## src/rtl/inst_fetch_queue.sv

```systemverilog
// Show-ahead instruction FIFO between fetch and decode, with flush on taken branch.
// Optional same-cycle empty-queue bypass when FETCH_QUEUE_BYPASS_EN is defined.
module inst_fetch_queue #(
    parameter int DEPTH = 4,
    parameter int WIDTH = 32
) (
    input  logic                     Clk,
    input  logic                     Reset,
    input  logic [WIDTH-1:0]         inst,
    input  logic [WIDTH-1:0]         pcOut,
    input  logic                     hit,
    input  logic                     flush,
    input  logic                     decodeReady,
    output logic [WIDTH-1:0]         instOut,
    output logic [WIDTH-1:0]         pcPlusFourOut,
    output logic                     instValid,
    output logic [$clog2(DEPTH):0]   count,
    output logic                     fetchStall
);

    localparam int PTR_W = $clog2(DEPTH);
    localparam int CNT_W = PTR_W + 1;
    localparam logic [CNT_W-1:0] FULL = CNT_W'(DEPTH);

    logic [WIDTH-1:0] memInst [DEPTH];
    logic [WIDTH-1:0] memPc   [DEPTH];
    logic [PTR_W-1:0] rdPtr;
    logic [PTR_W-1:0] wrPtr;

    logic notEmpty;
    logic bypass;
    logic pop;
    logic push;
    logic pushEn;

    assign notEmpty = (count != '0);

`ifdef FETCH_QUEUE_BYPASS_EN
    // Empty queue and decode ready: hand the fetched word straight through, never stored.
    assign bypass = ~notEmpty & hit & decodeReady & ~flush;
`else
    assign bypass = 1'b0;
`endif

    assign pop    = notEmpty & decodeReady;
    assign push   = hit & ((count < FULL) | pop) & ~bypass;
    assign pushEn = push & ~flush;

    always_ff @(posedge Clk) begin
        if (Reset) begin
            rdPtr <= '0;
            wrPtr <= '0;
            count <= '0;
        end else if (flush) begin
            rdPtr <= '0;
            wrPtr <= '0;
            count <= '0;
        end else begin
            if (push) begin
                wrPtr <= wrPtr + PTR_W'(1);
            end
            if (pop) begin
                rdPtr <= rdPtr + PTR_W'(1);
            end
            case ({push, pop})
                2'b10:   count <= count + CNT_W'(1);
                2'b01:   count <= count - CNT_W'(1);
                default: count <= count;
            endcase
        end
    end

    // Storage is data only; it needs no reset because count gates visibility.
    always_ff @(posedge Clk) begin
        if (pushEn) begin
            memInst[wrPtr] <= inst;
            memPc[wrPtr]   <= pcOut;
        end
    end

    always_comb begin
        instValid     = notEmpty;
        instOut       = '0;
        pcPlusFourOut = '0;
        if (bypass) begin
            instValid     = 1'b1;
            instOut       = inst;
            pcPlusFourOut = pcOut;
        end else if (notEmpty) begin
            instOut       = memInst[rdPtr];
            pcPlusFourOut = memPc[rdPtr];
        end
    end

    assign fetchStall = (count == FULL);

endmodule

```

## config.mk

```make
export PLATFORM = asap7
export DESIGN_NAME = inst_fetch_queue
export DESIGN_NICKNAME = d
export VERILOG_FILES = /design/src/rtl/inst_fetch_queue.sv
export SDC_FILE = /design/constraint.sdc
export NUM_CORES = 1
export LEC_CHECK = 0
export ABC_CLOCK_PERIOD_IN_PS = 160
export BUFFER_PORTS_ARGS = -buffer_cell BUFx2_ASAP7_75t_R
export CAP_MARGIN = 15
export CELL_PAD_IN_SITES_DETAIL_PLACEMENT = 1
export CELL_PAD_IN_SITES_GLOBAL_PLACEMENT = 1
export CORE_ASPECT_RATIO = 1.25
export CORE_MARGIN = 0.5
export CORE_UTILIZATION = 43
export CORNER = BC
export DETAILED_ROUTE_END_ITERATION = 16
export PLACE_DENSITY_LB_ADDON = 0.1
export SLEW_MARGIN = 5
export SYNTH_ARGS = -nofsm -noshare
export SYNTH_HDL_FRONTEND = slang
export SYNTH_SLANG_ARGS = --single-unit
```

## constraint.sdc

```tcl
# times in ps, capacitances in fF
create_clock -name Clk -period 160 [get_ports Clk]
set_input_delay 16 -clock Clk [delete_from_list [all_inputs] [get_ports Clk]]
set_output_delay 16 -clock Clk [all_outputs]
set_load 10 [all_outputs]
```

## asap7_excerpts/config.mk

```make
# Some lines of asap7/config.mk
# A value set with ?= is a default, which the design's own settings replace.
export DONT_USE_CELLS          = *x1p*_ASAP7* *xp*_ASAP7*
export DONT_USE_CELLS          += SDF* ICG*
export MIN_ROUTING_LAYER       ?= M2
export MIN_CLK_ROUTING_LAYER   ?= M4
export MAX_ROUTING_LAYER       ?= M7
```

## asap7_excerpts/tech.lef

```lef
# Some lines of asap7/lef/asap7_tech_1x_201209.lef
LAYER M1
  TYPE ROUTING ;
  DIRECTION VERTICAL ;
  PITCH 0.036 ;
  WIDTH 0.018 ;
END M1
LAYER M2
  TYPE ROUTING ;
  DIRECTION HORIZONTAL ;
  WIDTH 0.018 ;
  PITCH 0.045 0.036 ;
END M2
LAYER M3
  TYPE ROUTING ;
  DIRECTION VERTICAL ;
  PITCH 0.036 ;
  WIDTH 0.018 ;
END M3
LAYER M4
  TYPE ROUTING ;
  DIRECTION HORIZONTAL ;
  PITCH 0.048 ;
  WIDTH 0.024 ;
END M4
LAYER M5
  TYPE ROUTING ;
  DIRECTION VERTICAL ;
  PITCH 0.048 ;
  WIDTH 0.024 ;
END M5
LAYER M6
  TYPE ROUTING ;
  DIRECTION HORIZONTAL ;
  PITCH 0.064 ;
  WIDTH 0.032 ;
END M6
LAYER M7
  TYPE ROUTING ;
  DIRECTION VERTICAL ;
  PITCH 0.064 ;
  WIDTH 0.032 ;
  TYPE ROUTING ;
  DIRECTION VERTICAL ;
END M7
# Some lines of asap7/lef/asap7sc7p5t_28_R_1x_220121a.lef
SITE asap7sc7p5t
  CLASS CORE ;
  SIZE 0.054 BY 0.270 ;
END asap7sc7p5t
```

## asap7_excerpts/setRC.tcl

```tcl
# Some lines of asap7/setRC.tcl
# kohm/um and fF/um, for estimates until the routed wires are extracted.
set_layer_rc -layer M2 -resistance 4.62311E-02 -capacitance 1.84542E-01
set_layer_rc -layer M3 -resistance 3.63251E-02 -capacitance 1.53955E-01
set_layer_rc -layer M4 -resistance 2.03083E-02 -capacitance 1.89434E-01
set_layer_rc -layer M5 -resistance 1.93005E-02 -capacitance 1.71593E-01
set_layer_rc -layer M6 -resistance 1.18619E-02 -capacitance 1.76146E-01
set_layer_rc -layer M7 -resistance 1.25311E-02 -capacitance 1.47030E-01
set_wire_rc -signal -resistance 3.23151E-02 -capacitance 1.73323E-01
set_wire_rc -clock -resistance 5.13971E-02 -capacitance 1.44549E-01
```

## asap7_excerpts/cells.lib

```liberty
/* An excerpt, not the whole library; the values are those that the flow read. It holds, for a
   selection of cell families, the type with the most total area after synthesis (run 1). It also
   covers part of the worst setup path after synthesis (run 1). Some of that path's arcs have their
   delay table, with only the index points near the path's slews and loads. Of an arc's conditions,
   only those that set its delay on the path are kept. Further tables are examples, with their first
   few index points only. Units and nominal conditions, the same in each file, are given once.
   Everything else is left out. */
/* asap7/lib/NLDM/asap7sc7p5t_AO_RVT_FF_nldm_211120.lib.gz */
library (asap7sc7p5t_AO_RVT_FF_nldm_211120) {
  delay_model : table_lookup;
  capacitive_load_unit (1,ff);
  leakage_power_unit : "1pW";
  time_unit : "1ps";
  voltage_unit : "1V";
  nom_temperature : 0;
  nom_voltage : 0.77;
  operating_conditions (PVT_0P77V_0C) {
    process : 1;
    temperature : 0;
    voltage : 0.77;
  }
  power_lut_template (power_template_7x7_x1) {
    variable_1 : input_transition_time;
    variable_2 : total_output_net_capacitance;
  }
  cell (AO21x2_ASAP7_75t_R) {
    area : 0.10206;
    leakage_power () {
      value : 117.924;
    }
    pin (Y) {
      direction : output;
      function : "(A1 * A2) + (B)";
      internal_power () {
        related_pin : "B";
        when : "(!A1 * !A2)";
        rise_power (power_template_7x7_x1) {
          index_1 ("5, 10, 20");
          index_2 ("1.44, 2.88, 5.76");
          values ( \
            "0.21697, 0.227833, 0.23929", \
            "0.205978, 0.214328, 0.227358", \
            "0.207713, 0.210507, 0.224177" \
          );
        }
      }
    }
    pin (A1) {
      direction : input;
      capacitance : 0.619635;
    }
    pin (A2) {
      direction : input;
      capacitance : 0.635558;
    }
    pin (B) {
      direction : input;
      capacitance : 0.635811;
    }
  }
}
/* asap7/lib/NLDM/asap7sc7p5t_INVBUF_RVT_FF_nldm_220122.lib.gz */
library (asap7sc7p5t_INVBUF_RVT_FF_nldm_211120) {
  lu_table_template (delay_template_7x7_x1) {
    variable_1 : input_net_transition;
    variable_2 : total_output_net_capacitance;
  }
  cell (BUFx2_ASAP7_75t_R) {
    area : 0.0729;
    pin (Y) {
      direction : output;
      function : "A";
      timing () {
        related_pin : "A";
        timing_sense : positive_unate;
        timing_type : combinational;
        cell_rise (delay_template_7x7_x1) {
          index_1 ("20, 40, 80");
          index_2 ("5.76, 11.52, 23.04, 46.08");
          values ( \
            "23.4934, 31.2509, 46.5124, 76.8973", \
            "27.2907, 35.1222, 50.3904, 80.7705", \
            "32.3042, 40.0777, 55.4388, 85.8452" \
          );
        }
        cell_fall (delay_template_7x7_x1) {
          index_1 ("10, 20, 40");
          index_2 ("2.88, 5.76");
          values ( \
            "17.2451, 21.0313", \
            "20.3794, 24.1683", \
            "25.2633, 29.1814" \
          );
        }
      }
    }
    pin (A) {
      direction : input;
      capacitance : 0.577042;
    }
  }
}
/* asap7/lib/NLDM/asap7sc7p5t_OA_RVT_FF_nldm_211120.lib.gz */
library (asap7sc7p5t_OA_RVT_FF_nldm_211120) {
  lu_table_template (delay_template_7x7_x1) {
    variable_1 : input_net_transition;
    variable_2 : total_output_net_capacitance;
  }
  cell (OA21x2_ASAP7_75t_R) {
    area : 0.10206;
    pin (Y) {
      direction : output;
      function : "(A1 * B) + (A2 * B)";
      timing () {
        related_pin : "B";
        timing_sense : positive_unate;
        timing_type : combinational;
        when : "(A1 * !A2)";
        cell_rise (delay_template_7x7_x1) {
          index_1 ("20, 40, 80, 160");
          index_2 ("2.88, 5.76, 11.52, 23.04");
          values ( \
            "21.4773, 25.8598, 33.8223, 49.1643", \
            "24.3251, 28.7729, 36.8195, 52.1936", \
            "28.3808, 32.8934, 40.9589, 56.4464", \
            "33.8855, 38.5195, 46.6284, 62.1785" \
          );
        }
      }
    }
    pin (A1) {
      direction : input;
      capacitance : 0.618357;
    }
    pin (A2) {
      direction : input;
      capacitance : 0.64849;
    }
    pin (B) {
      direction : input;
      capacitance : 0.636321;
    }
  }
}
/* asap7/lib/NLDM/asap7sc7p5t_SIMPLE_RVT_FF_nldm_211120.lib.gz */
library (asap7sc7p5t_SIMPLE_RVT_FF_nldm_250407) {
  lu_table_template (delay_template_7x7) {
    variable_1 : input_net_transition;
    variable_2 : total_output_net_capacitance;
  }
  cell (NAND3x1_ASAP7_75t_R) {
    area : 0.16038;
    pin (Y) {
      direction : output;
      function : "(!A) + (!B) + (!C)";
      timing () {
        related_pin : "C";
        timing_sense : negative_unate;
        timing_type : combinational;
        cell_rise (delay_template_7x7) {
          index_1 ("5, 10, 20");
          index_2 ("2.88, 5.76");
          values ( \
            "16.903, 24.6576", \
            "18.5541, 26.3416", \
            "21.9882, 29.7872" \
          );
        }
      }
    }
    pin (A) {
      direction : input;
      capacitance : 1.42068;
    }
    pin (B) {
      direction : input;
      capacitance : 1.38196;
    }
    pin (C) {
      direction : input;
      capacitance : 1.33341;
    }
  }
  cell (NOR2x1_ASAP7_75t_R) {
    area : 0.08748;
    cell_leakage_power : 45.8729;
    leakage_power () {
      value : 45.8729;
    }
    pin (Y) {
      direction : output;
      function : "(!A * !B)";
    }
    pin (A) {
      direction : input;
      capacitance : 1.08944;
    }
    pin (B) {
      direction : input;
      capacitance : 1.10419;
    }
  }
}
/* asap7/lib/NLDM/asap7sc7p5t_SEQ_RVT_FF_nldm_220123.lib */
library (asap7sc7p5t_SEQ_RVT_FF_nldm_220123) {
  lu_table_template (delay_template_7x7) {
    variable_1 : input_net_transition;
    variable_2 : total_output_net_capacitance;
  }
  power_lut_template (passive_power_template_7x1) {
    variable_1 : input_transition_time;
  }
  cell (DFFHQNx1_ASAP7_75t_R) {
    area : 0.2916;
    leakage_power () {
      value : 150.698;
    }
    pin (QN) {
      direction : output;
      function : "IQN";
      timing () {
        related_pin : "CLK";
        timing_sense : non_unate;
        timing_type : rising_edge;
        cell_fall (delay_template_7x7) {
          index_1 ("5, 10");
          index_2 ("0.72, 1.44, 2.88");
          values ( \
            "32.221, 35.789, 41.5655", \
            "33.746, 37.3171, 43.095" \
          );
        }
      }
    }
    pin (CLK) {
      direction : input;
      capacitance : 0.52201;
      internal_power () {
        when : "(!D * !QN)";
        fall_power (passive_power_template_7x1) {
          index_1 ("5, 10, 20");
          values ( \
            "0.729938, 0.724046, 0.718802" \
          );
        }
      }
    }
    pin (D) {
      direction : input;
      capacitance : 0.62135;
    }
    ff (IQN,IQNN) {
      clocked_on : "CLK";
      next_state : "!D";
    }
  }
}
```

Use of the excerpt's cells after synthesis (run 1)
- instances and area (cell ; count ; area (µm²)):
    DFFHQNx1 ; 265 ; 77.274
    AO21x2 ; 224 ; 22.861
    NOR2x1 ; 258 ; 22.570
    OA21x2 ; 72 ; 7.348
    BUFx2 ; 52 ; 3.791
    NAND3x1 ; 1 ; 0.160
    types not in the excerpt (18) ; 515 ; 49.339
    total ; 1387 ; 183.344

Worst setup path after synthesis (run 1), arc by arc
OpenSTA, ideal clock, no wires.
- kind: reg2out
- launch clock arrival: 0.0 ps
- arc by arc (cell ; arc ; edge in and out ; input transition (ps) ; output load (fF) ; cell delay (ps)):
    DFFHQNx1 ; CLK->QN ; rise->fall ; 0.0 ; 0.58 ; 30.0
    BUFx2 ; A->Y ; fall->fall ; 12.0 ; 5.43 ; 21.2
    NAND3x1 ; C->Y ; fall->rise ; 16.5 ; 2.95 ; 21.0
    BUFx2 ; A->Y ; rise->rise ; 28.5 ; 6.65 ; 26.3
    BUFx2 ; A->Y ; rise->rise ; 23.0 ; 15.73 ; 37.4
    OA21x2 ; B->Y ; rise->rise ; 49.5 ; 10.00 ; 35.7
- arrival: 171.6 ps
- required time: 144.0 ps
- slack: -27.6 ps

==> results of run 1 <==
-- power by group through the flow --
stage | Combinational, mW | Sequential [mW] | Clock (mW)
final | 1.93 | 3.75 | 2.12
after global routing | 2.02 | 3.78 | 2.21
after CTS | 1.87 | 3.73 | 2.14
after detailed placement | 1.62 | 3.76 | 0
after global placement | 1.60 | 3.75 | 0
after floorplan | 1.45 | 3.72 | 0
-- worst max-delay path: stages, from the launching register on --
cell and delay [ps]:
DFFHQNx3 61, BUFx12f 20, BUFx4f 23, NAND2x1 9
OA211x2 21, OA21x2 16, BUFx3 21
-- final timing paths --
| path | startpoint | end | slack, ps | cells past startpoint |
|---|---|---|---|---|
| min reg2reg | rdPtr[1]$_SDFFE_PP0P_ | register | 48 | 2 |
| min | pcOut[31] | memPc[1][31]$_DFFE_PP_ | 0.1 | 5 |
| max | register | pcPlusFourOut[6] | -106 | 6 |
| max reg2reg | count[2]$_SDFFE_PP0P_ | memInst[2][9]$_DFFE_PP_ | -32 | 8 |
-- routing by layer --
| layer | share of wire [%] | vias up | wire length (um) |
|---|---|---|---|
| M3 | 52 | 417 | 2170 |
| M5 | 1.6 | 0 | 69 |
| M4 | 5.1 | 85 | 214 |
| M2 | 41 | 7374 | 1730 |
| M7 | 0 | - | 0 |
| M6 | 0 | 0 | 0 |
| M1 | - | 5408 | - |
-- kinds of logic after synthesis --
logic type,count (synthesis),share of synthesized area (%)
DFF,265,42.1
buffers and inverters,247,11.0
AOI/OAI and AO/OA,458,26.3
and+or+nand+nor,414,20.3
xor gates and xnor gates,3,0.262
-- cells in the final DEF (no fill, tap or decap), drive strengths merged --
cell and n:
BUF 547, DFFHQN 265, NOR2 258, AO21 256, INV 140, OA211 129
NAND2 128, OA21 72, AND2 6, AND3 5, OR3 5, AND5 5
XNOR2 3, OR4 3, AND4 2, NAND3 1, OR2 1, AOI21 1
CKINVDC 1
-- what timing repair did --
| action | 4_1_cts | 5_1_grt |
|---|---|---|
| hold buffers | 205 | 7 |
| cloned | 30 | 3 |
| setup buffers | 20 | 15 |
| pin swaps | 8 | 2 |
| setup endpoints to repair | 316 | 328 |
| endpoints found under the hold margin | 265 | 14 |
| gates resized for setup | 339 | 131 |
-- registers in the layout, summed over array words and instances, names as in the netlist, named ones only --
signal,flops
rdPtr,2
memInst,128
wrPtr,2
memPc,128
count,3
-- cell type report --
class                           count  area (um2)
Clock inverter                      3       0.569
Tap cell                          170        4.96
Sequential cell                   265        77.3
Inverter                          138        6.21
Fill cell                        2928         169
Clock buffer                       22        6.55
Multi-Input combinational cell    875        97.5
Timing Repair Buffer              525        60.1
==> metrics.md, run 1 <==
| Metric | Value |
|---|---|
| Total placed cells including tap cells | `1698` |
| RSZ-0062 raised after global routing | `yes` |
| Count leader, synth | `DFFHQNx1` |
| Area Overhead vs Synth | `38.1%` |
| Post-DP Area | `202 um2` |
| Die Span Y | `24.1 um` |
| Final hold viol count | `0` |
| Final instance area | `253 um2` |
| Buffers added on ports | `137` |
| Row count | `85` |
| Hold slack | `0.147 ps` |
| Post-DP HPWL | `2530 um` |
| First-pass DRT Iterations | `4` |
| Share of power burned in registers | `48.1%` |
| WP data required | `144 ps` |
| Fin nets | `1889` |
| Cell-internal power | `5.70 mW` |
| Final TNS setup | `-12422 ps` |
| Deepest clock path buffer count | `3` |
| RePlAce Congestion | `0.532` |
| GR Layer Usage M3 | `23.3%` |
| CP max FO | `13` |
| Period minus WS final | `266 ps` |
| Share of the synthesized area in the top cell type | `42.1%` |
| Max cap viols | `0` |
| Power Density | `30800 mW/mm2` |
| CTS Sinks | `265` |
| Lkg Pwr | `199 nW` |
| Gr ovfl total | `0` |
| Vias/cell | `6.65` |
| Post-synth top area cell | `DFFHQNx1` |
| Syn. warnings | `1` |
| Area contributors post-synth | `DFFHQNx1, AO21x2, NOR2x1` |
| Vias | `13300` |
| Mapped Cells | `1387` |
| CTS Buf Count | `15` |
| Die Wd | `19.5 um` |
| Total core area | `423 um2` |
| Synth Area per Inst | `0.132 um2` |
| Remaining DRCs | `0` |
| Crit. End Element | `output pin` |
| Initial DRC count | `235` |
| Setup ws final | `-106 ps` |
| Synth cell types | `24` |
| Die area | `469 um2` |
| Seq/Total Area, Yosys | `42.1%` |
| Post-synth ARST share | `0%` |
| GR Util M4 | `1.59%` |
| Routed WL | `4190 um` |
| WS Path Type | `register to output pin` |
| Fmax | `3760 MHz` |
| Combinational share of power | `24.8%` |
| Period Utilization, post-route | `166%` |
| Pwr Total | `7.80 mW` |
| Root Buffer | `BUFx8` |
| Pin count of the biggest net entering global routing | `33` |
| Antenna-violating nets left | `0` |
| Syn_nets | `1456` |
| First-pass GRT wire length | `6580 um` |
| Worst hold path type | `primary input to register` |
| Clock transition at path regs | `23 ps` |
| Slew Viols, Final | `0` |
| Final Util | `59.9%` |
| Worst-Margin Slew | `39.4 ps` |
| Switching Share | `26.9%` |
| Global routing's busiest layer | `M2` |
| Final setup vio count | `327` |
| Worst vdd ir | `10.3 mV` |
| Setup Skew | `5.49 ps` |
| Final Non-Filler Cells | `1998` |
| Failing checks | `negative setup slack` |
| Main synth FF type | `DFFHQNx1` |
| Dpl ws | `-29.3 ps` |
| TritonCTS clock tree | `built` |
| Status | `finished, violations left` |
| Yosys reg bits | `265` |
| Synthesized cell area | `183 um2` |
| GRT Total Usage | `10.7%` |
| Slew headroom | `87.7%` |
| Ports | `138` |
| Critical Path Source Type | `register` |
| WL per Instance | `2.10 um` |
| M2 Usage GRT | `25.2%` |
| Initial Util | `43.4%` |
| P_sw | `2.09 mW` |
| Number of global-route vias before repair | `13100` |
| Worst-Skew Late Latency | `65 ps` |
| Clock power frac | `27.2%` |
| Critical path data arrival time | `250 ps` |
| Number of inserted diodes | `0` |
| CTS H-tree depth | `1` |
| Share of cells above drive strength 1 | `65.3%` |
| Post-synth top cells | `DFFHQNx1, NOR2x1, AO21x2` |
No activity file was read; power rests on OpenSTA's default activity.
==> inputs of run 2 (changes only) <==
--- a/config.mk
+++ b/config.mk
@@ -14,6 +14,7 @@
 export CORE_MARGIN = 0.5
 export CORE_UTILIZATION = 43
 export CORNER = BC
+export CTS_BUF_LIST = BUFx4_ASAP7_75t_R BUFx8_ASAP7_75t_R BUFx16f_ASAP7_75t_R
 export DETAILED_ROUTE_END_ITERATION = 16
 export PLACE_DENSITY_LB_ADDON = 0.1
 export SLEW_MARGIN = 5
==> metrics.md, run 2 (same netlist as run 1, synthesis figures left out) <==
| Metric | Value |
|---|---|
| Status | `finished, violations left` |
| Failing checks | `negative setup slack` |
| Final hold viol count | `0` |
| Ports | `138` |
| Pwr Total | `7.75 mW` |
| Critical path data arrival time | `245 ps` |
| Flop2flop setup slack | `-33 ps` |
| Pin count of the biggest net entering global routing | `33` |
| Die Span Y | `24.1 um` |
| Number of inserted diodes | `0` |
| Area Overhead vs Synth | `40.4%` |
| Total core area | `423 um2` |
| Deepest clock path buffer count | `3` |
| WS Path Type | `register to output pin` |
| Worst-Margin Slew | `40.6 ps` |
| Power Density | `30100 mW/mm2` |
| Antenna-violating nets left | `0` |
| Initial Util | `43.4%` |
| Commonest non-fill, non-tap cells in the layout | `BUFx2, DFFHQNx1, NOR2x2` |
| Lkg Pwr | `204 nW` |
| Vias/cell | `6.59` |
| CTS Sinks | `265` |
| Die area | `469 um2` |
| Worst-Skew Late Latency | `65 ps` |
| TritonCTS clock tree | `built` |
| Fin nets | `1893` |
| Final setup vio count | `328` |
| CTS Buf Count | `15` |
| Worst vdd ir | `10.3 mV` |
| Row count | `85` |
| Vias | `13200` |
| Slew headroom | `87.3%` |
| Final Util | `60.9%` |
| Gr ovfl total | `0` |
| Worst hold path type | `primary input to register` |
| Crit. End Element | `output pin` |
| Number of global-route vias before repair | `13000` |
| Largest registers | `memInst (128), memPc (128), count (3)` |
| Die Wd | `19.5 um` |
| M4 Wirelength | `217 um` |
| WL per Instance | `2.12 um` |
| RSZ-0062 raised after global routing | `yes` |
| First-pass DRT Iterations | `4` |
| Period minus WS final | `261 ps` |
| RePlAce Congestion | `0.532` |
| Clock transition at path regs | `27 ps` |
| Critical Path Source Type | `register` |
| Initial DRC count | `238` |
| CTS H-tree depth | `1` |
| DRT M2 WL | `1730 um` |
| WP data required | `144 ps` |
| Commonest non-fill, non-tap cell in the layout | `BUFx2` |
| Fmax | `3840 MHz` |
| Routed wl M3 | `2220 um` |
| CP max FO | `13` |
| Routed WL | `4240 um` |
| Max cap viols | `0` |
| GRT Total Usage | `10.7%` |
| Post-DP HPWL | `2530 um` |
| Setup Skew | `5.07 ps` |
| Setup ws final | `-101 ps` |
| Slew Viols, Final | `0` |
| Root Buffer | `BUFx8` |
| Remaining DRCs | `0` |
| Buffers added on ports | `137` |
| Share of cells above drive strength 1 | `67.2%` |
| Final TNS setup | `-12562 ps` |
| First-pass GRT wire length | `6560 um` |
| Period Utilization, post-route | `163%` |
run 2: cell types whose count changed in the layout (fill, tap and decap cells not counted), moves of 2 or more:
cell | before | now
BUFx12f | 68 | 77
BUFx16f | 14 | 18
BUFx24 | 5 | 1
BUFx3 | 64 | 42
BUFx4 | 1 | 3
BUFx4f | 30 | 32
BUFx6f | 80 | 91
NOR2x1 | 62 | 27
NOR2x2 | 196 | 231
run 2: final timing paths:
path	from	to	cells after the start
setup / recovery	register	pcPlusFourOut[8]	6
hold / removal	inst[20]	memInst[3][20]$_DFFE_PP_	5
setup reg to reg	count[2]$_SDFFE_PP0P_	memPc[1][19]$_DFFE_PP_	7
hold reg to reg	memPc[3][0]$_DFFE_PP_	memPc[3][0]$_DFFE_PP_	2
run 2: repair_timing:
action / CTS / global route
gates resized for setup: 358 / 204
hold buffers: 205 / 9
gates cloned: 28 / 7
endpoints found under the setup margin: 316 / 328
setup buffers: 20 / 16
hold endpoints to repair: 265 / 20
pin swaps: 8 / 6
run 2: stage by stage:
step / setup slack (ps) / hold WS, ps / cell area [um2] / cells
6_report: -101 / 0.393 / 257 / 2002
5_1_grt: -107 / 0.0397 / 257 / 2002
4_1_cts: -98.6 / 0.190 / 244 / 1975
3_5_place_dp: -29.3 / 35.2 / 202 / 1698
3_3_place_gp: -28.2 / 35.4 / 202 / 1698
2_1_floorplan: -12.6 / 19.0 / 190 / 1387
run 2: final cells by class:
cell class	count	area [um2]
Clock inverter	4	0.627
Timing Repair Buffer	529	62.7
Sequential cell	265	77.3
Multi-Input combinational cell	875	99.6
Clock buffer	21	5.93
Tap cell	170	4.96
Fill cell	2888	165
Inverter	138	6.24
run 2: report_power, final:
part	internal, mW	switching [mW]	total (mW)
logic	1.31	0.674	1.98
registers	3.25	0.524	3.77
clock network	1.06	0.934	1.99
total	5.62	2.13	7.75
run 2: worst max-delay path: stages, from the launching register on:
cell and delay [ps]:
DFFHQNx3 59, BUFx12f 20, BUFx4f 23, NAND2x1 9
OA211x2 21, OA21x2 16, BUFx3 20
run 2: per-layer routing:
metal  part of all wire, %  track usage (%)  vias up
M7                       0                0        -
M6                       0                0        0
M5                     1.6             1.51        0
M4                     5.1             1.62       88
M3                      52             23.2      386
M2                      41             25.1     7302
M1                       -                -     5416
==> inputs of run 3 (changes only) <==
--- a/config.mk
+++ b/config.mk
@@ -5,14 +5,14 @@
 export SDC_FILE = /design/constraint.sdc
 export NUM_CORES = 1
 export LEC_CHECK = 0
-export ABC_CLOCK_PERIOD_IN_PS = 160
+export ABC_CLOCK_PERIOD_IN_PS = 330
 export BUFFER_PORTS_ARGS = -buffer_cell BUFx2_ASAP7_75t_R
 export CAP_MARGIN = 15
 export CELL_PAD_IN_SITES_DETAIL_PLACEMENT = 1
 export CELL_PAD_IN_SITES_GLOBAL_PLACEMENT = 1
 export CORE_ASPECT_RATIO = 1.25
 export CORE_MARGIN = 0.5
-export CORE_UTILIZATION = 43
+export CORE_UTILIZATION = 51
 export CORNER = BC
 export CTS_BUF_LIST = BUFx4_ASAP7_75t_R BUFx8_ASAP7_75t_R BUFx16f_ASAP7_75t_R
 export DETAILED_ROUTE_END_ITERATION = 16
==> constraint.sdc (replaced) <==
# times in ps, capacitances in fF
create_clock -name Clk -period 330 [get_ports Clk]
set_input_delay 33 -clock Clk [delete_from_list [all_inputs] [get_ports Clk]]
set_output_delay 33 -clock Clk [all_outputs]
set_load 10 [all_outputs]
==> metrics.md, run 3 (same netlist as run 1, synthesis figures left out) <==
| Metric | Value |
|---|---|
| Status | `finished clean` |
| Commonest non-fill, non-tap cells in the layout | `BUFx2, DFFHQNx1, NOR2x1` |
| Vias | `12800` |
| Gr ovfl total | `0` |
| Power Density | `17000 mW/mm2` |
| Worst-Skew Late Latency | `75 ps` |
| RePlAce Congestion | `0.534` |
| Deepest clock path buffer count | `3` |
| Die Wd | `18.0 um` |
| Worst vdd ir | `5.17 mV` |
| Period Utilization, post-route | `97.8%` |
| CTS H-tree depth | `1` |
| Initial Util | `51.5%` |
| WP data required | `297 ps` |
| RSZ-0062 raised after global routing | `no` |
| CTS Buf Count | `30` |
| Ports | `138` |
| Final hold viol count | `0` |
| Fillers | `2659` |
| Crit. End Element | `output pin` |
| Share of cells above drive strength 1 | `52.5%` |
| Root Buffer | `BUFx4` |
| GRT Total Usage | `11.3%` |
| Die area | `399 um2` |
| Buffers added on ports | `137` |
| Remaining DRCs | `0` |
| Hold slack | `6.27 ps` |
| Setup Skew | `5.00 ps` |
| Critical Path Source Type | `register` |
| First-pass DRT Iterations | `3` |
| Post-CTS setup buffers | `0` |
| WL per Instance | `1.95 um` |
| Routed WL | `3740 um` |
| Post_cts resized | `0` |
| Die Span Y | `22.2 um` |
| Critical path data arrival time | `290 ps` |
| Fin nets | `1809` |
| Fmax | `3100 MHz` |
| Worst-Margin Slew | `119 ps` |
| Pin count of the biggest net entering global routing | `77` |
| Period minus WS final | `323 ps` |
| TritonCTS clock tree | `built` |
| CP max FO | `64` |
| Lkg Pwr | `139 nW` |
| First-pass GRT wire length | `5980 um` |
| Pwr Total | `3.66 mW` |
| Row count | `78` |
| Final Util | `60.5%` |
| Vias/cell | `6.66` |
| Number of global-route vias before repair | `12500` |
| Slew headroom | `62.8%` |
| Final setup vio count | `0` |
| Antenna-violating nets left | `0` |
| Worst hold path type | `primary input to register` |
| Clock transition at path regs | `13 ps` |
| Largest registers | `memInst (128), memPc (128), count (3)` |
| Area Overhead vs Synth | `17.4%` |
| Initial DRC count | `277` |
| Number of inserted diodes | `0` |
| Total core area | `356 um2` |
| Max cap viols | `0` |
| Post-DP HPWL | `2160 um` |
| Commonest non-fill, non-tap cell in the layout | `BUFx2` |
| Final TNS setup | `0 ps` |
| WS Path Type | `register to output pin` |
| CTS Sinks | `265` |
| Slew Viols, Final | `0` |
## run 3: cell count changes in the layout (fill, tap and decap cells not counted), moves of 4 or more
cell,change
NOR2x2,-231
BUFx4f,-32
BUFx8,+32
BUFx6f,-77
NOR2x1,+231
INVx1,+4
BUFx2,+118
BUFx3,-28
BUFx12f,-77
BUFx16f,-18
BUFx4,+15
## run 3: layout make-up
cell class,instances,area [um2],area share (%)
multi-input cells,876,86.2,40.1
flip-flops and latches,265,77.3,35.9
repair buffers,429,32.9,15.3
clock buffers,54,8.14,3.78
inverters,138,6.04,2.81
well taps,156,4.55,2.11
clock inverters,1,0.0583,0.0271
## run 3: path summary, 6_finish.rpt
path	startpoint	to	slack (ps)	cells past startpoint
min	decodeReady	rdPtr[0]$_SDFFE_PP0P_	6	4
max	register	instOut[28]	7	4
min reg2reg	memPc[2][3]$_DFFE_PP_	memPc[2][3]$_DFFE_PP_	50	2
max reg2reg	count[2]$_SDFFE_PP0P_	memPc[1][19]$_DFFE_PP_	73	6
## run 3: per-stage QoR
| step | cell area (um2) | cells | setup WS, ps |
|---|---|---|---|
| after global placement | 188 | 1600 | 97.5 |
| after floorplan | 183 | 1387 | 125 |
| after detailed placement | 188 | 1600 | 94.6 |
| after CTS | 215 | 1916 | 12.1 |
| final | 215 | 1919 | 7.40 |
| after global routing | 215 | 1919 | 0.260 |
## run 3: power by group
group | internal, mW | switching, mW | leakage [nW]
sequential | 1.58 | 0.179 | 38.2
clock | 0.620 | 0.428 | 6.88
combinational | 0.539 | 0.317 | 93.6
## run 3: repair_timing
| action | in CTS | in global routing |
|---|---|---|
| setup endpoints to repair | 0 | 28 |
| hold buffers | 261 | 2 |
| hold endpoints to repair | 264 | 6 |
## run 3: per-layer routing
metal  global-route usage (%)  up-vias  routed length (um)
M2                       25.6     6958                1510
M5                       1.95        0                  79
M1                          -     5265                   -
M4                       2.31      107                 231
M3                       24.9      441                1910
M7                          0        -                   0
M6                          0        0                   0
## run 3: critical path, cell delays in order, from the launching register on
cell and delay, ps:
DFFHQNx3 64, BUFx6f 34, OA211x2 43, OA21x2 18, BUFx2 25
